==> src/rtl/qmfir_run_ctrl.sv <==
// qmfir_run_ctrl
// Run sequencer for the QM FIR datapath. It streams a programmed number of
// input BRAM words into the filter and applies pending frequency changes
// only between runs. Filter outputs go to the output BRAMs through a
// wrapping write pointer. Busy/done/timeout status and live counts are
// reported to the register block.

module qmfir_run_ctrl #(
  parameter int IN_AW     = 12,
  parameter int OUT_AW    = 7,
  parameter int DRAIN_MAX = 64,
  parameter int DEC_SHIFT = 0
) (
  input  logic              clk,
  input  logic              arst,
  input  logic              start,
  input  logic              abort,
  input  logic [IN_AW-1:0]  nsamp,
  input  logic              freq_req,
  input  logic [6:0]        freq_in,
  input  logic              fir_data_valid,
  output logic [IN_AW-1:0]  rd_addr,
  output logic              fir_in_valid,
  output logic              fir_new_freq,
  output logic [6:0]        fir_freq,
  output logic [OUT_AW-1:0] wr_addr,
  output logic              wr_en,
  output logic              busy,
  output logic              done,
  output logic              timeout,
  output logic [IN_AW-1:0]  in_cnt,
  output logic [IN_AW-1:0]  out_cnt
);

  localparam int DCW = (DRAIN_MAX > 1) ? $clog2(DRAIN_MAX) : 1;

  typedef enum logic [2:0] {
    S_IDLE,
    S_CFG,
    S_PRIME,
    S_FEED,
    S_DRAIN,
    S_DONE
  } state_t;

  state_t           state;
  logic             run_flag;
  logic [IN_AW-1:0] nsamp_lat;
  logic             freq_pend;
  logic [6:0]       freq_code;
  logic [DCW-1:0]   drain_cnt;

  logic [IN_AW-1:0] out_cnt_nxt;
  logic [IN_AW-1:0] target;
  logic [IN_AW-1:0] in_cnt_inc;
  logic             run_complete;
  logic             freq_any;
  logic [6:0]       freq_code_nxt;

  // The write strobe is combinational so that it lines up with DataValid.
  assign wr_en = fir_data_valid && ((state == S_FEED) || (state == S_DRAIN));

  assign target        = nsamp_lat >> DEC_SHIFT;
  assign in_cnt_inc    = in_cnt + 1'b1;
  assign run_complete  = (out_cnt_nxt >= target);
  assign freq_any      = freq_pend | freq_req;
  assign freq_code_nxt = freq_req ? freq_in : freq_code;

  // Output count after any write in this cycle. It saturates at all-ones.
  always_comb begin
    out_cnt_nxt = out_cnt;
    if (wr_en && (out_cnt != '1)) begin
      out_cnt_nxt = out_cnt + 1'b1;
    end
  end

  // Sequencer with registered outputs, the frequency latch and the output pointer.
  always_ff @(posedge clk or posedge arst) begin
    if (arst) begin
      state        <= S_IDLE;
      run_flag     <= 1'b0;
      nsamp_lat    <= '0;
      freq_pend    <= 1'b0;
      freq_code    <= '0;
      drain_cnt    <= '0;
      rd_addr      <= '0;
      fir_in_valid <= 1'b0;
      fir_new_freq <= 1'b0;
      fir_freq     <= '0;
      wr_addr      <= '0;
      busy         <= 1'b0;
      done         <= 1'b0;
      timeout      <= 1'b0;
      in_cnt       <= '0;
      out_cnt      <= '0;
    end else begin
      fir_new_freq <= 1'b0;

      if (freq_req) begin
        freq_code <= freq_in;
        freq_pend <= 1'b1;
      end

      if (wr_en) begin
        wr_addr <= wr_addr + 1'b1;
        out_cnt <= out_cnt_nxt;
      end

      if (abort) begin
        state        <= S_IDLE;
        fir_in_valid <= 1'b0;
        busy         <= 1'b0;
        run_flag     <= 1'b0;
      end else begin
        case (state)
          S_IDLE: begin
            if (start) begin
              done      <= 1'b0;
              timeout   <= 1'b0;
              in_cnt    <= '0;
              out_cnt   <= '0;
              wr_addr   <= '0;
              rd_addr   <= '0;
              nsamp_lat <= nsamp;
              if (nsamp == '0) begin
                state <= S_DONE;
              end else if (freq_any) begin
                state        <= S_CFG;
                run_flag     <= 1'b1;
                busy         <= 1'b1;
                fir_new_freq <= 1'b1;
                fir_freq     <= freq_code_nxt;
                freq_pend    <= 1'b0;
              end else begin
                state <= S_PRIME;
                busy  <= 1'b1;
              end
            end else if (freq_any) begin
              state        <= S_CFG;
              run_flag     <= 1'b0;
              fir_new_freq <= 1'b1;
              fir_freq     <= freq_code_nxt;
              freq_pend    <= 1'b0;
            end
          end

          S_CFG: begin
            run_flag <= 1'b0;
            if (run_flag) begin
              state   <= S_PRIME;
              rd_addr <= '0;
            end else begin
              state <= S_IDLE;
            end
          end

          S_PRIME: begin
            state        <= S_FEED;
            fir_in_valid <= 1'b1;
            rd_addr      <= IN_AW'(1);
          end

          S_FEED: begin
            in_cnt <= in_cnt_inc;
            if (in_cnt_inc == nsamp_lat) begin
              fir_in_valid <= 1'b0;
              drain_cnt    <= '0;
              if (run_complete) begin
                state <= S_DONE;
                busy  <= 1'b0;
              end else begin
                state <= S_DRAIN;
              end
            end else begin
              rd_addr <= in_cnt + IN_AW'(2);
            end
          end

          S_DRAIN: begin
            if (run_complete) begin
              state <= S_DONE;
              busy  <= 1'b0;
            end else if (drain_cnt == DCW'(DRAIN_MAX - 1)) begin
              state   <= S_DONE;
              busy    <= 1'b0;
              timeout <= 1'b1;
            end else begin
              drain_cnt <= drain_cnt + 1'b1;
            end
          end

          S_DONE: begin
            done  <= 1'b1;
            busy  <= 1'b0;
            state <= S_IDLE;
          end

          default: begin
            state <= S_IDLE;
          end
        endcase
      end
    end
  end

endmodule

==> config.mk <==
export PLATFORM = ihp-sg13g2
export DESIGN_NAME = qmfir_run_ctrl
export DESIGN_NICKNAME = d
export VERILOG_FILES = /design/src/rtl/qmfir_run_ctrl.sv
export SDC_FILE = /design/constraint.sdc
export NUM_CORES = 1
export LEC_CHECK = 0
export BUFFER_PORTS_ARGS = -buffer_cell sg13g2_buf_2
export CAP_MARGIN = 20
export CORE_MARGIN = 20
export CORE_UTILIZATION = 55
export DETAILED_ROUTE_END_ITERATION = 8
export PLACE_DENSITY_LB_ADDON = 0.2
export SLEW_MARGIN = 20
export SYNTH_ARGS = -nofsm -noshare
export SYNTH_HDL_FRONTEND = slang
export SYNTH_SLANG_ARGS = --single-unit
==> constraint.sdc <==
create_clock -name clk -period 2.5 [get_ports clk]
set_input_delay 0.25 -clock clk [delete_from_list [all_inputs] [get_ports clk]]
set_output_delay 0.25 -clock clk [all_outputs]
set_load 0.01 [all_outputs]
==> ihp-sg13g2_excerpts/config.mk <==
# Excerpt of ihp-sg13g2/config.mk
# A value set with ?= is a default, which the design's own settings replace.
export DONT_USE_CELLS += \
sg13g2_lgcp_1 \
sg13g2_sighold \
sg13g2_slgcp_1 \
sg13g2_dfrbp_2
export MIN_ROUTING_LAYER    ?= Metal2
export MAX_ROUTING_LAYER    ?= Metal5
==> ihp-sg13g2_excerpts/tech.lef <==
# Excerpt of ihp-sg13g2/lef/sg13g2_tech.lef
LAYER Metal2
  TYPE ROUTING ;
  DIRECTION VERTICAL ;
  PITCH 0.48 ;
  WIDTH 0.20 ;
END Metal2
LAYER Metal3
  TYPE ROUTING ;
  DIRECTION HORIZONTAL ;
  PITCH 0.42 ;
  WIDTH 0.20 ;
END Metal3
LAYER Metal4
  TYPE ROUTING ;
  DIRECTION VERTICAL ;
  PITCH 0.48 ;
  WIDTH 0.20 ;
END Metal4
LAYER Metal5
  TYPE ROUTING ;
  DIRECTION HORIZONTAL ;
  PITCH 0.42 ;
  WIDTH 0.20 ;
END Metal5
# Excerpt of ihp-sg13g2/lef/sg13g2_stdcell.lef
SITE CoreSite
  CLASS CORE ;
  SIZE 0.48 BY 3.78 ;
END CoreSite
==> ihp-sg13g2_excerpts/setRC.tcl <==
# Excerpt of ihp-sg13g2/setRC.tcl
# kohm/um and pF/um, for estimates until the routed wires are extracted.
set_layer_rc -layer Metal2 -resistance 2.53519E-03 -capacitance 1.69121E-04
set_layer_rc -layer Metal3 -resistance 1.54329E-03 -capacitance 1.82832E-04
set_layer_rc -layer Metal4 -resistance 6.31424E-04 -capacitance 1.66454E-04
set_layer_rc -layer Metal5 -resistance 6.84051E-04 -capacitance 8.57431E-05
set_wire_rc -signal -resistance 2.07259E-03 -capacitance 1.73072E-04
set_wire_rc -clock -resistance 2.48603E-03 -capacitance 1.44812E-04
==> ihp-sg13g2_excerpts/cells.lib <==
/* Excerpt of the cell library that the flow read, with its values unchanged. It holds, for a
   selection of cell families, the type with the most total area after synthesis (run 1). Some cells
   of the worst setup path after layout (run 1) are included. Some of that path's arcs have their
   delay table, with only the index points near the path's slews and loads. Where several tables fit
   an arc's edges, the slowest sets its delay; tables that set no delay on this path are left out.
   Everything else is left out. */
/* ihp-sg13g2/lib/sg13g2_stdcell_typ_1p20V_25C.lib */
library (sg13g2_stdcell_typ_1p20V_25C) {
  delay_model : table_lookup;
  capacitive_load_unit (1,pf);
  leakage_power_unit : "1pW";
  time_unit : "1ns";
  voltage_unit : "1V";
  input_threshold_pct_fall : 50;
  input_threshold_pct_rise : 50;
  nom_temperature : 25;
  nom_voltage : 1.2;
  output_threshold_pct_fall : 50;
  output_threshold_pct_rise : 50;
  slew_lower_threshold_pct_fall : 20;
  slew_lower_threshold_pct_rise : 20;
  slew_upper_threshold_pct_fall : 80;
  slew_upper_threshold_pct_rise : 80;
  operating_conditions (sg13g2_stdcell_typ_1p20V_25C) {
    process : 1;
    temperature : 25;
    voltage : 1.2;
  }
  lu_table_template (TIMING_DELAY_7x7ds1) {
    variable_1 : input_net_transition;
    variable_2 : total_output_net_capacitance;
  }
  cell (sg13g2_a21o_2) {
    area : 14.5152;
    pin (X) {
      direction : "output";
      function : "((A1*A2)+B1)";
      timing () {
        related_pin : "A2";
        timing_sense : positive_unate;
        timing_type : combinational;
        when : "!B1";
        cell_rise (TIMING_DELAY_7x7ds1) {
          index_1 ("0.0186, 0.0966, 0.174, 0.3294, 0.6408");
          index_2 ("0.001, 0.0468");
          values ( \
            "0.0900747, 0.167416", \
            "0.124156, 0.202096", \
            "0.149722, 0.229063", \
            "0.188454, 0.271042", \
            "0.245533, 0.334261" \
          );
        }
      }
    }
    pin (A1) {
      direction : "input";
      capacitance : 0.00289873;
    }
    pin (A2) {
      direction : "input";
      capacitance : 0.00289238;
    }
    pin (B1) {
      direction : "input";
      capacitance : 0.00274853;
    }
  }
  cell (sg13g2_and2_1) {
    area : 9.072;
    pin (X) {
      direction : "output";
      function : "(A*B)";
      timing () {
        related_pin : "B";
        timing_sense : positive_unate;
        timing_type : combinational;
        cell_rise (TIMING_DELAY_7x7ds1) {
          index_1 ("0.174, 0.3294");
          index_2 ("0.001, 0.0234");
          values ( \
            "0.12286, 0.19369", \
            "0.153264, 0.226618" \
          );
        }
      }
    }
    pin (A) {
      direction : "input";
      capacitance : 0.00254256;
    }
    pin (B) {
      direction : "input";
      capacitance : 0.00253612;
    }
  }
  cell (sg13g2_buf_1) {
    area : 7.2576;
    pin (X) {
      direction : "output";
      function : "A";
      timing () {
        related_pin : "A";
        timing_sense : positive_unate;
        timing_type : combinational;
        cell_rise (TIMING_DELAY_7x7ds1) {
          index_1 ("0.0186, 0.0966");
          index_2 ("0.0234, 0.039");
          values ( \
            "0.115315, 0.158891", \
            "0.149228, 0.192875" \
          );
        }
      }
    }
    pin (A) {
      direction : "input";
      capacitance : 0.00226339;
    }
  }
  cell (sg13g2_dfrbpq_1) {
    area : 48.9888;
    cell_leakage_power : 510.516;
    pin (Q) {
      direction : "output";
      function : "IQ";
      timing () {
        related_pin : "CLK";
        timing_sense : non_unate;
        timing_type : rising_edge;
        cell_rise (TIMING_DELAY_7x7ds1) {
          index_1 ("0.0186, 0.0966");
          index_2 ("0.0234, 0.039");
          values ( \
            "0.221556, 0.264872", \
            "0.259702, 0.303134" \
          );
        }
      }
    }
    pin (CLK) {
      direction : "input";
      capacitance : 0.00276968;
    }
    pin (D) {
      direction : "input";
      capacitance : 0.00141962;
    }
    pin (RESET_B) {
      direction : "input";
      capacitance : 0.00508666;
    }
    ff (IQ,IQN) {
      clear : "RESET_B'";
      clocked_on : "CLK";
      next_state : "D";
    }
  }
  cell (sg13g2_mux2_1) {
    area : 18.144;
    cell_leakage_power : 246.339;
    pin (X) {
      direction : "output";
      function : "(!S*A0)+(S*A1)";
      timing () {
        related_pin : "A1";
        timing_sense : positive_unate;
        timing_type : combinational;
        cell_rise (TIMING_DELAY_7x7ds1) {
          index_1 ("0.0186, 0.0966");
          index_2 ("0.001, 0.0234");
          values ( \
            "0.0739772, 0.147182", \
            "0.10688, 0.181721" \
          );
        }
      }
    }
    pin (A0) {
      direction : "input";
      capacitance : 0.00278055;
    }
    pin (A1) {
      direction : "input";
      capacitance : 0.00288461;
    }
    pin (S) {
      direction : "input";
      capacitance : 0.00505031;
    }
  }
  cell (sg13g2_nand3_1) {
    area : 9.072;
    pin (Y) {
      direction : "output";
      function : "!(A*B*C)";
      timing () {
        related_pin : "C";
        timing_sense : negative_unate;
        timing_type : combinational;
        cell_fall (TIMING_DELAY_7x7ds1) {
          index_1 ("0.0966, 0.174");
          index_2 ("0.001, 0.0234, 0.039, 0.0648");
          values ( \
            "0.0828929, 0.223763, 0.317191, 0.471129", \
            "0.099889, 0.250183, 0.344842, 0.499122" \
          );
        }
      }
    }
    pin (A) {
      direction : "input";
      capacitance : 0.00287977;
    }
    pin (B) {
      direction : "input";
      capacitance : 0.00300949;
    }
    pin (C) {
      direction : "input";
      capacitance : 0.00297917;
    }
  }
  cell (sg13g2_nor2_1) {
    area : 7.2576;
    cell_leakage_power : 82.9235;
    pin (Y) {
      direction : "output";
      function : "!(A+B)";
    }
    pin (A) {
      direction : "input";
      capacitance : 0.00304068;
    }
    pin (B) {
      direction : "input";
      capacitance : 0.00291906;
    }
  }
  cell (sg13g2_nor4_2) {
    area : 21.7728;
    pin (Y) {
      direction : "output";
      function : "!(A+B+C+D)";
      timing () {
        related_pin : "B";
        timing_sense : negative_unate;
        timing_type : combinational;
        cell_rise (TIMING_DELAY_7x7ds1) {
          index_1 ("0.0966, 0.174, 0.3294, 0.6408");
          index_2 ("0.001, 0.0468");
          values ( \
            "0.131772, 0.407908", \
            "0.148284, 0.429142", \
            "0.171035, 0.469407", \
            "0.198486, 0.541047" \
          );
        }
      }
    }
    pin (A) {
      direction : "input";
      capacitance : 0.00575888;
    }
    pin (B) {
      direction : "input";
      capacitance : 0.00571716;
    }
    pin (C) {
      direction : "input";
      capacitance : 0.00567206;
    }
    pin (D) {
      direction : "input";
      capacitance : 0.00553397;
    }
  }
}
### After elaboration in Yosys (flattened, before gate mapping)

Cells that the tools add are included.

| cells by class | value |
|---|---|
| $add $sub $neg | 5 |
| magnitude comparators | 1 |
| eq/ne operators | 24 |
| mux-type cells | 66 |
| bitwise logic cells | 2 |
| reductions and logical operators | 24 |

Operator list:

| cell | count |
|---|---|
| two-way mux 12 bit | 8 |
| two-way mux 7 bit | 8 |
| case mux 12 bit (4 select lines) | 1 |
| two-way mux 1 bit | 29 |
| adder 12 x 1 -> 12 bit (second input constant) | 2 |
| case mux 12 bit (2 select lines) | 1 |
| two-way mux 3 bit | 7 |
| two-way mux 6 bit | 3 |
| case mux 3 bit (5 select lines) | 1 |
| AND reduction 3 bit | 5 |
| AND reduction 5 bit | 3 |
| adder 12 x 2 -> 12 bit (second input constant) | 1 |
| equality test 12 bit | 1 |
| >= comparator 12 bit | 1 |
| logical NOT 12 bit | 1 |
| inequality test 12 bit (second input constant) | 1 |
| inequality test 2 bit (second input constant) | 6 |
| inequality test 4 bit (second input constant) | 3 |
| case mux 6 bit (2 select lines) | 1 |
| inequality test 3 bit (second input constant) | 3 |
| case mux 1 bit (2 select lines) | 4 |
| nonzero test 2 bit | 4 |
| adder 7 x 1 -> 7 bit (second input constant) | 1 |
| adder 6 x 1 -> 6 bit (second input constant) | 1 |
| 20 further kinds | 26 |

| storage, ports and cells | value |
|---|---|
| bits in registers | 85 |
| input bits | 25 |
| output and inout port bits | 56 |
| logic and storage cells | 138 |

### Depth between registers and ports, before layout

Gate-level depths: netlist (run 1).

| depth | value |
|---|---|
| word-level depth | 10 |
| mapped depth | 13 |

### Worst setup path after synthesis (run 1)

OpenSTA, ideal clock, no wires.

| path | value |
|---|---|
| kind | register -> register |
| start | register in_cnt[3] |
| end | register rd_addr[0] |
| library setup time | 0.117 ns |
| data arrival time | 1.771 ns |
| data required time | 2.383 ns |
| path slack | 0.612 ns |
| cell stages (with the launch flop) | 13 |
| buffers on the path | 3 |
| period minus slack after synthesis | 1.888 ns |
| cells stage by stage | dfrbpq_1 > buf_16 > and4_1 > buf_8 > nand3_1 > xor2_1 > xnor2_1 > or4_1 > nor4_2 > a21o_2 > a21o_2 > buf_8 > a21o_1 |

| on the way | value |
|---|---|
| cells in the longest elaborated chain, start to end | 4 |

RTL lines:

| item | RTL line | source |
|---|---|---|
| start: declaration | 31 | `output logic [IN_AW-1:0] in_cnt,` |
| start signal: assignment | 164 | `in_cnt <= in_cnt_inc;` |
| adder 12 x 1 -> 12 bit | 64 | `assign in_cnt_inc = in_cnt + 1'b1;` |
| equality test 12 bit | 165 | `if (in_cnt_inc == nsamp_lat) begin` |
| inequality test 2 bit (no line) | - |  |
| AND reduction 5 bit (no line) | - |  |
| end signal: assignment | 175 | `rd_addr <= in_cnt + IN_AW'(2);` |
| end: declaration | 22 | `output logic [IN_AW-1:0] rd_addr,` |

No other way between the ends.
A chain may end at the register's enable or synchronous reset.

### Final worst setup path (run 1)

| path | value |
|---|---|
| start | register in_cnt[3] |
| end | register rd_addr[3] |

| on the way | value |
|---|---|
| cells in the longest elaborated chain, start to end | 4 |
| elaborated cells between the ends (all ways) | 7 |
| those cells by class | add/sub: 2; eq/ne: 2; mux: 2; reduce/logical: 1 |

RTL lines:

| item | RTL line |
|---|---|
| adder 12 x 1 -> 12 bit | 64 |
| equality test 12 bit | 165 |
| inequality test 2 bit (no line) | - |
| AND reduction 5 bit (no line) | - |

Parallel ways exist; a longest one is shown, timed or not. The select of a mux whose other input is x is not followed.

### The excerpt's cells in the synthesized netlist (run 1)

Instances and area:

| library cell | count | area of all instances (um2) |
|---|---|---|
| dfrbpq_1 | 85 | 4,164.0 |
| mux2_1 | 31 | 562.5 |
| nor2_1 | 74 | 537.1 |
| nand3_1 | 26 | 235.9 |
| buf_1 | 26 | 188.7 |
| and2_1 | 15 | 136.1 |
| nor4_2 | 6 | 130.6 |
| a21o_2 | 2 | 29.0 |
| types not in the excerpt (27) | 332 | 3,492.5 |
| all cells | 597 | 9,476.4 |

### Cell delays on the worst setup path of the routed design (run 1)

Loads are pin plus wire capacitance. Wire resistance can move a delay away from a plain table lookup.

| launch | value |
|---|---|
| kind | register -> register |
| launch clock arrival | 0.3287 ns |

Arc by arc:

| library cell | arc | edges | input wire delay (ns) | slew at the input (ns) | fanout | output load (pF) | cell delay (ns) | arrival at the output (ns) |
|---|---|---|---|---|---|---|---|---|
| dfrbpq_1 | CLK -> Q | rise -> rise | 0.0000 | 0.0356 | 8 | 0.0329 | 0.2561 | 0.5848 |
| nand3_1 | C -> Y | rise -> fall | 0.0002 | 0.1387 | 7 | 0.0364 | 0.3160 | 0.9010 |
| nor4_2 | B -> Y | fall -> rise | 0.0004 | 0.3142 | 6 | 0.0242 | 0.3190 | 1.2204 |
| and2_1 | B -> X | rise -> rise | 0.0003 | 0.2679 | 2 | 0.0088 | 0.1663 | 1.3870 |
| mux2_1 | A1 -> X | rise -> rise | 0.0000 | 0.0522 | 1 | 0.0042 | 0.0986 | 1.4856 |
| a22oi_1 | A2 -> Y | rise -> fall | 0.0000 | 0.0366 | 1 | 0.0068 | 0.0803 | 1.5660 |
| nor4_2 | D -> Y | fall -> rise | 0.0000 | 0.0732 | 6 | 0.0302 | 0.2563 | 1.8224 |
| a21o_2 | A2 -> X | rise -> rise | 0.0008 | 0.3023 | 2 | 0.0075 | 0.1934 | 2.0165 |
| a21o_2 | A2 -> X | rise -> rise | 0.0001 | 0.0394 | 6 | 0.0237 | 0.1374 | 2.1540 |
| buf_1 | A -> X | rise -> rise | 0.0003 | 0.0655 | 7 | 0.0289 | 0.1508 | 2.3051 |
| a21o_1 | A2 -> X | rise -> rise | 0.0004 | 0.1237 | 1 | 0.0062 | 0.1430 | 2.4484 |

| at the end point | value |
|---|---|
| data arrival time | 2.4485 ns |
| data required time | 2.7226 ns |
| path slack | 0.2740 ns |

==> impl_metrics.toml, run 1 <==
[outcome]
status = "finished with violations"
violations = "fanout limit"

[routing]
ant_nets = 0
finalWirelength_mm = 18.5
drt_iter0_markers = 209
viasPerCell = 6.34
num_vias = 4440
drtPass1Iterations = 4
wl_per_cell_um = 26.5
wl_metal2_mm = 9.74
wl_metal4_um = 756
metal3_length_mm = 8.04
drc = 0

[floorplanning]
ios = 81
initial_core_util_pct = 56.3
fp-row-count = 34
dieHeight_um = 171
core_um2 = 16800
die_w_um = 171
taps = 0
die_area_um2 = 29300

[grt]
grt_pass1_vias = 4549
gr-usage-all-layers_pct = 8.78
grt_max_degree = 17
grt_pass1_wl_mm = 29.3
grt_overflow = 0
antenna_found_initial = 0

[placement]
place_congestion = 0.521
place_area_um2 = 9930
io_buffers = 80
dp.cells = 671
hpwl_mm = 14.8

[setup_path]
ff2ff_setup_slack_ns = 0.27
end_kind = "register"
reg2reg_to = "rd_addr[3]$_DFFE_PP0P_"
required_ns = 2.72
cp-start-kind = "register"
crit_type = "reg -> reg"
ff2ff_path_depth = 10
arrival_ns = 2.45
r2r-start = "in_cnt[3]$_DFFE_PP0P_"
critPathMaxFanout = 8

[sta]
drv_fanout = 1
setup_viol = 0
worst_pin_slew_ns = 0.379
fin_crit_ns = 2.23
fmax_mhz = 449
slew_headroom_pct = 84.9
finalClockSkew_ns = 0.0141
slew_viol_final = 0
period_share_pct = 89.0
rsz0062_at_grt = "no"
final-hold-violation-count = 0
fin_tns_setup_ns = 0

[clock_tree]
cts-hold-fix-buffers = 0
cts_setup_buffers = 0
cts_tree = "built"
clockBufferDepth = 2
cts_max_level = 4
cts_root_buf = "buf_4"
cts_sinks = 85
ctsResizeCount = 0
clkLatencyLatePin_ns = 0.34
clkTransAtPathRegs_ns = 0.04
cts_inserted_buffers = 17

[power]
power_density_nw_per_um2 = 400
switching_share_pct = 25.2
leakagePower_nw = 458
power_w = 0.00416
p_switching_w = 0.00105
internal_power_w = 0.00311
seqPwrFrac_pct = 56.8
p_clk_share_pct = 20.7
ir_drop_v = 0.00464
p_comb_share_pct = 22.5

[final_layout]
antenna_cells = 0
drive_above_1_share_pct = 15.7
fin_cells = 700
fillers = 887
finalNetCount = 716
design_area_um2 = 10400
syn2layout_area_growth_pct = 9.71

[yosys]
ys_seq_elements = 85
synth_cell_type_count = 35
yosysSeqAreaShare_pct = 43.9
ys_warn_count = 1
synth_nets = 622
avgSynthCellArea_um2 = 15.9
synth.cell_area_um2 = 9480
synthCells = 597

[min_path]
min_path_cells = 3
holdPathEnd = "nsamp_lat[8]$_DFFE_PP0P_"
worstHoldPathType = "in -> reg"
hp-start = "nsamp[8]"

[flow_run]
maxCapViolations = 0
==> worst max-delay path by stage <==
stage                                startpoint                endpoint  slack [ns]  cells past startpoint
final                     in_cnt[3]$_DFFE_PP0P_  rd_addr[3]$_DFFE_PP0P_        0.27                     10
after global routing      in_cnt[5]$_DFFE_PP0P_  rd_addr[3]$_DFFE_PP0P_        0.07                     10
after CTS                 in_cnt[3]$_DFFE_PP0P_  rd_addr[8]$_DFFE_PP0P_        0.28                     10
after detailed placement  in_cnt[3]$_DFFE_PP0P_  rd_addr[8]$_DFFE_PP0P_        0.28                     10
after global placement    in_cnt[3]$_DFFE_PP0P_  rd_addr[2]$_DFFE_PP0P_        0.40                     10
after floorplan                            arst        busy$_DFFE_PP0P_        0.57                      1
==> metal layers <==
layer / up-vias / part of all wire [%] / global-route usage [%]
Metal5: - / 0 / 0
Metal1: 2296 / - / -
Metal2: 1999 / 53 / 22.8
Metal4: 0 / 4.1 / 0.252
Metal3: 145 / 43 / 13.2
==> cells by family after synthesis <==
logic type                Yosys count  share of synthesized area, %
DFF                                85                          43.9
muxes                              31                          5.94
xor gates and xnor gates           39                          5.97
and+or+nand+nor                   237                          22.8
buffers and inverters              84                          8.27
AOI/OAI and AO/OA                 121                          13.1
==> per-stage QoR <==
stage,hold WS [ns],utilization (%),setup slack (ns)
after global routing,0.0468,61.7,0.0748
final,0.0817,61.7,0.274
after detailed placement,0.293,59.0,0.280
after CTS,0.0263,61.6,0.281
after floorplan,0.275,-,0.571
after global placement,0.287,59.0,0.396
==> Yosys cell counts <==
master    instances  area, um^2
nand4_1          12         131
nor4_1            6        65.3
nor4_2            6         131
a21o_2            2        29.0
buf_16            1        45.4
mux2_1           31         562
nor3_1           10        90.7
buf_2            11        99.8
a21oi_2           3        43.5
or3_1             2        25.4
nor2b_2           1        12.7
nand2_1          39         283
o21ai_1          55         499
dfrbpq_1         85        4160
buf_8             7         165
a221oi_1          7         102
or2_1             5        45.4
nand3b_1          5        63.5
nor2_1           74         537
xor2_1           16         232
buf_1            26         189
nand2b_1         11        99.8
nor2b_1          10        90.7
a22oi_1           5        54.2
nand3_1          26         236
and2_1           15         136
or4_1             6        87.1
xnor2_1          23         334
buf_4             8         116
a21o_1           18         229
inv_1            31         169
and3_1            2        25.4
nor3_2            1        16.3
and4_1            6        87.1
a21oi_1          31         281
==> final cells by class <==
class                      count  area [um^2]  share of cell area (%)
clock buffer                  17          392                    3.77
timing repair buffer         128         1080                    10.4
clock inverter                11         59.9                   0.576
multi-input combinational    428         4530                    43.6
sequential                    85         4160                    40.1
inverter                      31          169                    1.62
==> critical path: stages (launching register included) <==
cell and delay (ns):
dfrbpq_1 0.26, nand3_1 0.32, nor4_2 0.32, and2_1 0.17
mux2_1 0.10, a22oi_1 0.08, nor4_2 0.26, a21o_2 0.19
a21o_2 0.14, buf_1 0.15, a21o_1 0.14
==> sequential cells by signal (all words and copies together), names as in the netlist <==
register / cells
freq_code: 7
fir_new_freq: 1
busy: 1
out_cnt: 12
state: 3
done: 1
timeout: 1
drain_cnt: 6
run_flag: 1
freq_pend: 1
nsamp_lat: 12
fir_in_valid: 1
in_cnt: 12
fir_freq: 7
wr_addr: 7
rd_addr: 12
==> placed cells by master (no fill, tap or decap), types with 18 or more instances in the layout <==
cell      instances
nand3_1          26
mux2_1           31
nor2_1           74
buf_2            80
a21oi_1          31
dfrbpq_1         85
a21o_1           18
buf_1            47
nand2_1          39
inv_1            42
xnor2_1          23
o21ai_1          55
==> power by group through the flow <==
stage	registers (W)	clock network, W	logic (W)
after floorplan	0.00232	0	0.000737
after global placement	0.00237	0	0.000902
after detailed placement	0.00238	0	0.000927
after CTS	0.00236	0.000883	0.000935
after global routing	0.00239	0.000941	0.00104
final	0.00236	0.000862	0.000936
No activity file was read; power rests on OpenSTA's default activity.
==> run 2: changes to the inputs <==
Settings changed: CTS_BUF_LIST set to sg13g2_buf_4 sg13g2_buf_8.
Clock period 2.5 ns to 2.46 ns, I/O delays scaled along.
==> run 2 against run 1 <==
Effect of this change: largest power group unchanged; the run still ends with fanout limit unresolved; register-to-register slack worse by 0.09 ns; worst hold slack worse by 0.012 ns; non-clock buffer count unchanged; via count up 2.2%; worst setup slack worse by 0.091 ns.
==> impl_metrics.toml, run 2 (synthesis gave the netlist of run 1 again) <==
[sta]
fmax_mhz = 439
rsz0062_at_grt = "no"
finalClockSkew_ns = 0.00338
period_share_pct = 92.6
layout_setup_ws_ns = 0.183
hold_slack_ns = 0.0693
slew_viol_final = 0
setup_viol = 0
final-hold-violation-count = 0
worst_pin_slew_ns = 0.387
fin_tns_setup_ns = 0
fin_crit_ns = 2.28
drv_fanout = 1
slew_headroom_pct = 84.6

[routing]
drt_iter0_markers = 292
drtPass1Iterations = 4
ant_nets = 0
wl_per_cell_um = 26.6
finalWirelength_mm = 18.6
num_vias = 4536
drc = 0
viasPerCell = 6.48

[setup_path]
cp.depth = 11
cpPeakStageDelay_ns = 0.31
cp-startpoint = "in_cnt[3]$_DFFE_PP0P_"
cp-start-kind = "register"
crit_type = "reg -> reg"
critPathCapture = "rd_addr[8]$_DFFE_PP0P_"
arrival_ns = 2.50
reg2reg_to = "rd_addr[8]$_DFFE_PP0P_"
end_kind = "register"
crit_buf_inv = 2
crit_family = "simple AND/OR/NAND/NOR gates"
ff2ff_path_depth = 11
required_ns = 2.68
crit_slowest_cell = "nor4_2"
critPathMaxFanout = 8
worstPathCellList = "buf_1, nand3_1, nor4_2, and2_1, mux2_1, a22oi_1, nor4_2, or4_1, buf_1, nor2_1, a21o_1"
ff2ff_setup_slack_ns = 0.18
r2r-start = "in_cnt[3]$_DFFE_PP0P_"

[power]
leakagePower_nw = 452
power_w = 0.00423
power_density_nw_per_um2 = 407
seqPwrFrac_pct = 56.6
switching_share_pct = 25.3
p_clk_share_pct = 20.8
p_comb_share_pct = 22.6
p_switching_w = 0.00107
ir_drop_v = 0.00476
internal_power_w = 0.00316

[floorplanning]
initial_core_util_pct = 56.3
taps = 0
ios = 81
die_w_um = 171
dieHeight_um = 171
core_um2 = 16800
fp-row-count = 34
die_area_um2 = 29300

[clock_tree]
cts_root_buf = "buf_4"
clockBufferDepth = 2
cts_sinks = 85
cts_inserted_buffers = 17
clkLatencyLatePin_ns = 0.33
clkTransAtPathRegs_ns = 0.04
cts_setup_buffers = 0
cts_tree = "built"
cts-hold-fix-buffers = 0
cts_max_level = 4
ctsResizeCount = 0

[outcome]
violations = "fanout limit"
status = "finished with violations"

[placement]
io_buffers = 80
hpwl_mm = 14.8
place_ws_ns = 0.224
place_area_um2 = 9940
place_congestion = 0.521

[final_layout]
syn2layout_area_growth_pct = 9.61
design_area_um2 = 10400
antenna_cells = 0
finalNetCount = 716
final_common_cell = "dfrbpq_1"
drive_above_1_share_pct = 15.7
final_cell_mix = "dfrbpq_1 (85), buf_2 (80), nor2_1 (74)"

[flow_run]
maxCapViolations = 0

[grt]
grt_pass1_wl_mm = 29.4
grt_overflow = 0
grt_max_degree = 17
antenna_found_initial = 0
grt_pass1_vias = 4516
gr-usage-all-layers_pct = 8.76

[min_path]
worstHoldPathType = "in -> reg"
[run 2: cell types whose count changed in the layout (fill, tap and decap cells not counted)]
cell           before  now
buf_1              47   48
dlygate4sd3_1       1    0
[run 2: final cells by class]
| class | instances | area [um^2] |
|---|---|---|
| Fill cell | 909 | 6450 |
| Multi-Input combinational cell | 428 | 4530 |
| Sequential cell | 85 | 4160 |
| Timing Repair Buffer | 128 | 1070 |
| Clock buffer | 17 | 392 |
| Inverter | 31 | 169 |
| Clock inverter | 11 | 59.9 |
[run 2: per-layer routing]
metal | track usage (%) | wire (um)
Metal5 | 0 | 0
Metal2 | 22.4 | 9660
Metal3 | 13.6 | 8260
Metal4 | 0.0944 | 723
[run 2: stage by stage]
step | cells | util [%]
after detailed placement | 672 | 59.0
after global placement | 672 | 59.0
after global routing | 700 | 61.7
after CTS | 700 | 61.7
after floorplan | 597 | -
final | 700 | 61.7
[run 2: worst min path at each step]
stage	from	endpoint	slack, ns	cells past startpoint
2_1_floorplan	drain_cnt[3]$_DFFE_PP0P_	drain_cnt[3]$_DFFE_PP0P_	0.28	2
3_3_place_gp	done$_DFFE_PP0P_	done$_DFFE_PP0P_	0.29	2
3_5_place_dp	done$_DFFE_PP0P_	done$_DFFE_PP0P_	0.29	2
4_1_cts	abort	fir_in_valid$_DFFE_PP0P_	0.06	2
5_1_grt	nsamp[10]	nsamp_lat[10]$_DFFE_PP0P_	0.06	3
6_report	abort	fir_in_valid$_DFFE_PP0P_	0.07	2
[run 2: power by group through the flow]
| stage | clock (W) | combinational (W) | sequential (W) |
|---|---|---|---|
| after floorplan | 0 | 0.000749 | 0.00236 |
| final | 0.000880 | 0.000957 | 0.00239 |
| after global placement | 0 | 0.000922 | 0.00241 |
| after CTS | 0.000892 | 0.000954 | 0.00240 |
| after global routing | 0.000948 | 0.00106 | 0.00242 |
| after detailed placement | 0 | 0.000951 | 0.00241 |
==> run 3: changes to the inputs <==
Settings changed: MAX_ROUTING_LAYER set to Metal4.
==> run 3 against run 2 <==
Effect of this change: the run still ends with fanout limit unresolved; sequential share of layout area stayed put; combinational power is essentially flat; utilization unchanged; count of clock-buffer cells in the layout is the same; sequential cell count stayed put; final area did not move; critical path depth is the same; worst setup slack gained 0.021 ns; first-iteration DRC count shrank 1.4%; sequential power about the same; critical path type unchanged; critical endpoint unchanged; largest cell class unchanged.
==> impl_metrics.toml, run 3 (synthesis gave the netlist of run 1 again) <==
[final_layout]
final_common_cell = "dfrbpq_1"
design_area_um2 = 10400
finalNetCount = 716
antenna_cells = 0
fillers = 909
final_cell_mix = "dfrbpq_1 (85), buf_2 (80), nor2_1 (74)"
syn2layout_area_growth_pct = 9.61
fin_cells = 700
drive_above_1_share_pct = 15.7

[floorplanning]
dieHeight_um = 171
die_w_um = 171
die_area_um2 = 29300
fp-row-count = 34
initial_core_util_pct = 56.3
ios = 81
taps = 0
core_um2 = 16800

[setup_path]
cp-start-kind = "register"
ff2ff_path_depth = 11
cp.depth = 11
arrival_ns = 2.48
crit_slowest_cell = "nor4_2"
cpPeakStageDelay_ns = 0.30
crit_type = "reg -> reg"
worstPathCellList = "buf_1, nand3_1, nor4_2, and2_1, mux2_1, a22oi_1, nor4_2, or4_1, buf_1, nor2_1, a21o_1"
end_kind = "register"
crit_buf_inv = 2
crit_family = "simple AND/OR/NAND/NOR gates"
required_ns = 2.68
critPathMaxFanout = 8

[grt]
grt_max_degree = 17
metal3_usage_pct = 13.3
use_metal4_pct = 0.0944
grt_pass1_wl_mm = 29.6
grt_overflow = 0
antenna_found_initial = 0
gr-usage-all-layers_pct = 12.2
gr-max-usage-layer = "Metal2"
grt_pass1_vias = 4546
gr-usage-metal2_pct = 22.9

[sta]
final-hold-violation-count = 0
period_share_pct = 91.7
fin_tns_setup_ns = 0
worst_pin_slew_ns = 0.392
rsz0062_at_grt = "no"
finalClockSkew_ns = 0.00296
fin_crit_ns = 2.26
fmax_mhz = 443
setup_viol = 0
slew_headroom_pct = 84.4
layout_setup_ws_ns = 0.204
drv_fanout = 1
slew_viol_final = 0

[outcome]
status = "finished with violations"
violations = "fanout limit"

[power]
power_density_nw_per_um2 = 407
seqPwrFrac_pct = 56.5
p_clk_share_pct = 20.8
p_comb_share_pct = 22.7
p_switching_w = 0.00107
internal_power_w = 0.00316
ir_drop_v = 0.00480
leakagePower_nw = 452
switching_share_pct = 25.3

[routing]
finalWirelength_mm = 18.7
wl_per_cell_um = 26.7
wl_metal4_um = 967
viasPerCell = 6.49
drt_iter0_markers = 288
wl_metal2_mm = 9.52
drtPass1Iterations = 5
metal3_length_mm = 8.19
num_vias = 4540
ant_nets = 0
drc = 0

[placement]
io_buffers = 80
dp.cells = 672
hpwl_mm = 14.8
place_ws_ns = 0.224
place_congestion = 0.645
place_area_um2 = 9940

[clock_tree]
cts_tree = "built"
cts_setup_buffers = 0
clkLatencyLatePin_ns = 0.34
cts_inserted_buffers = 17
ctsResizeCount = 0
cts_root_buf = "buf_4"
cts_max_level = 4
clockBufferDepth = 2
cts-hold-fix-buffers = 0
clkTransAtPathRegs_ns = 0.04
cts_sinks = 85

[min_path]
min_path_cells = 2
worstHoldPathType = "in -> reg"

[flow_run]
maxCapViolations = 0
[run 3: cell counts in the layout (fill, tap and decap cells not counted)]
Identical to the previous run, type by type.
[run 3: layer usage]
metal / share of wire (%) / vias up
Metal1: - / 2297
Metal2: 51 / 2067
Metal3: 44 / 176
Metal4: 5.2 / 0
Metal5: 0 / -
[run 3: path summary, 6_finish.rpt]
path	slack, ns	startpoint	to
setup / recovery	0.20	in_cnt[3]$_DFFE_PP0P_	rd_addr[8]$_DFFE_PP0P_
hold / removal	0.07	abort	fir_in_valid$_DFFE_PP0P_
setup reg to reg	0.20	in_cnt[3]$_DFFE_PP0P_	rd_addr[8]$_DFFE_PP0P_
hold reg to reg	0.29	done$_DFFE_PP0P_	done$_DFFE_PP0P_
max in group asynchronous	1.62	arst	drain_cnt[1]$_DFFE_PP0P_
min in group asynchronous	0.24	arst	fir_freq[4]$_DFFE_PP0P_
[run 3: worst register-to-register path, stage by stage (launching register included)]
cell	delay, ns
dfrbpq_1	0.24
buf_1	0.15
nand3_1	0.21
nor4_2	0.30
and2_1	0.16
mux2_1	0.10
a22oi_1	0.09
nor4_2	0.26
or4_1	0.27
buf_1	0.19
nor2_1	0.07
a21o_1	0.11
[run 3: per-stage QoR]
step / util [%] / hold WS (ns) / power (W)
3_5_place_dp: 59.0 / 0.289 / 0.00336
6_report: 61.7 / 0.0666 / 0.00423
3_3_place_gp: 59.0 / 0.287 / 0.00333
4_1_cts: 61.7 / 0.0581 / 0.00424
2_1_floorplan: - / 0.275 / 0.00311
5_1_grt: 61.7 / 0.0552 / 0.00444
[run 3: cell type report]
class	count	area (um^2)	share of cell area, %
multi-input cells	428	4530	43.6
flip-flops and latches	85	4160	40.1
repair buffers	128	1070	10.3
clock buffers	17	392	3.77
inverters	31	169	1.62
clock inverters	11	59.9	0.576
[run 3: power groups by stage]
| stage | Sequential [W] | Clock, W | Combinational (W) |
|---|---|---|---|
| floorplan | 0.00236 | 0 | 0.000749 |
| global placement | 0.00241 | 0 | 0.000922 |
| detailed placement | 0.00241 | 0 | 0.000951 |
| CTS | 0.00240 | 0.000892 | 0.000954 |
| global route | 0.00242 | 0.000952 | 0.00106 |
| finish | 0.00239 | 0.000880 | 0.000959 |
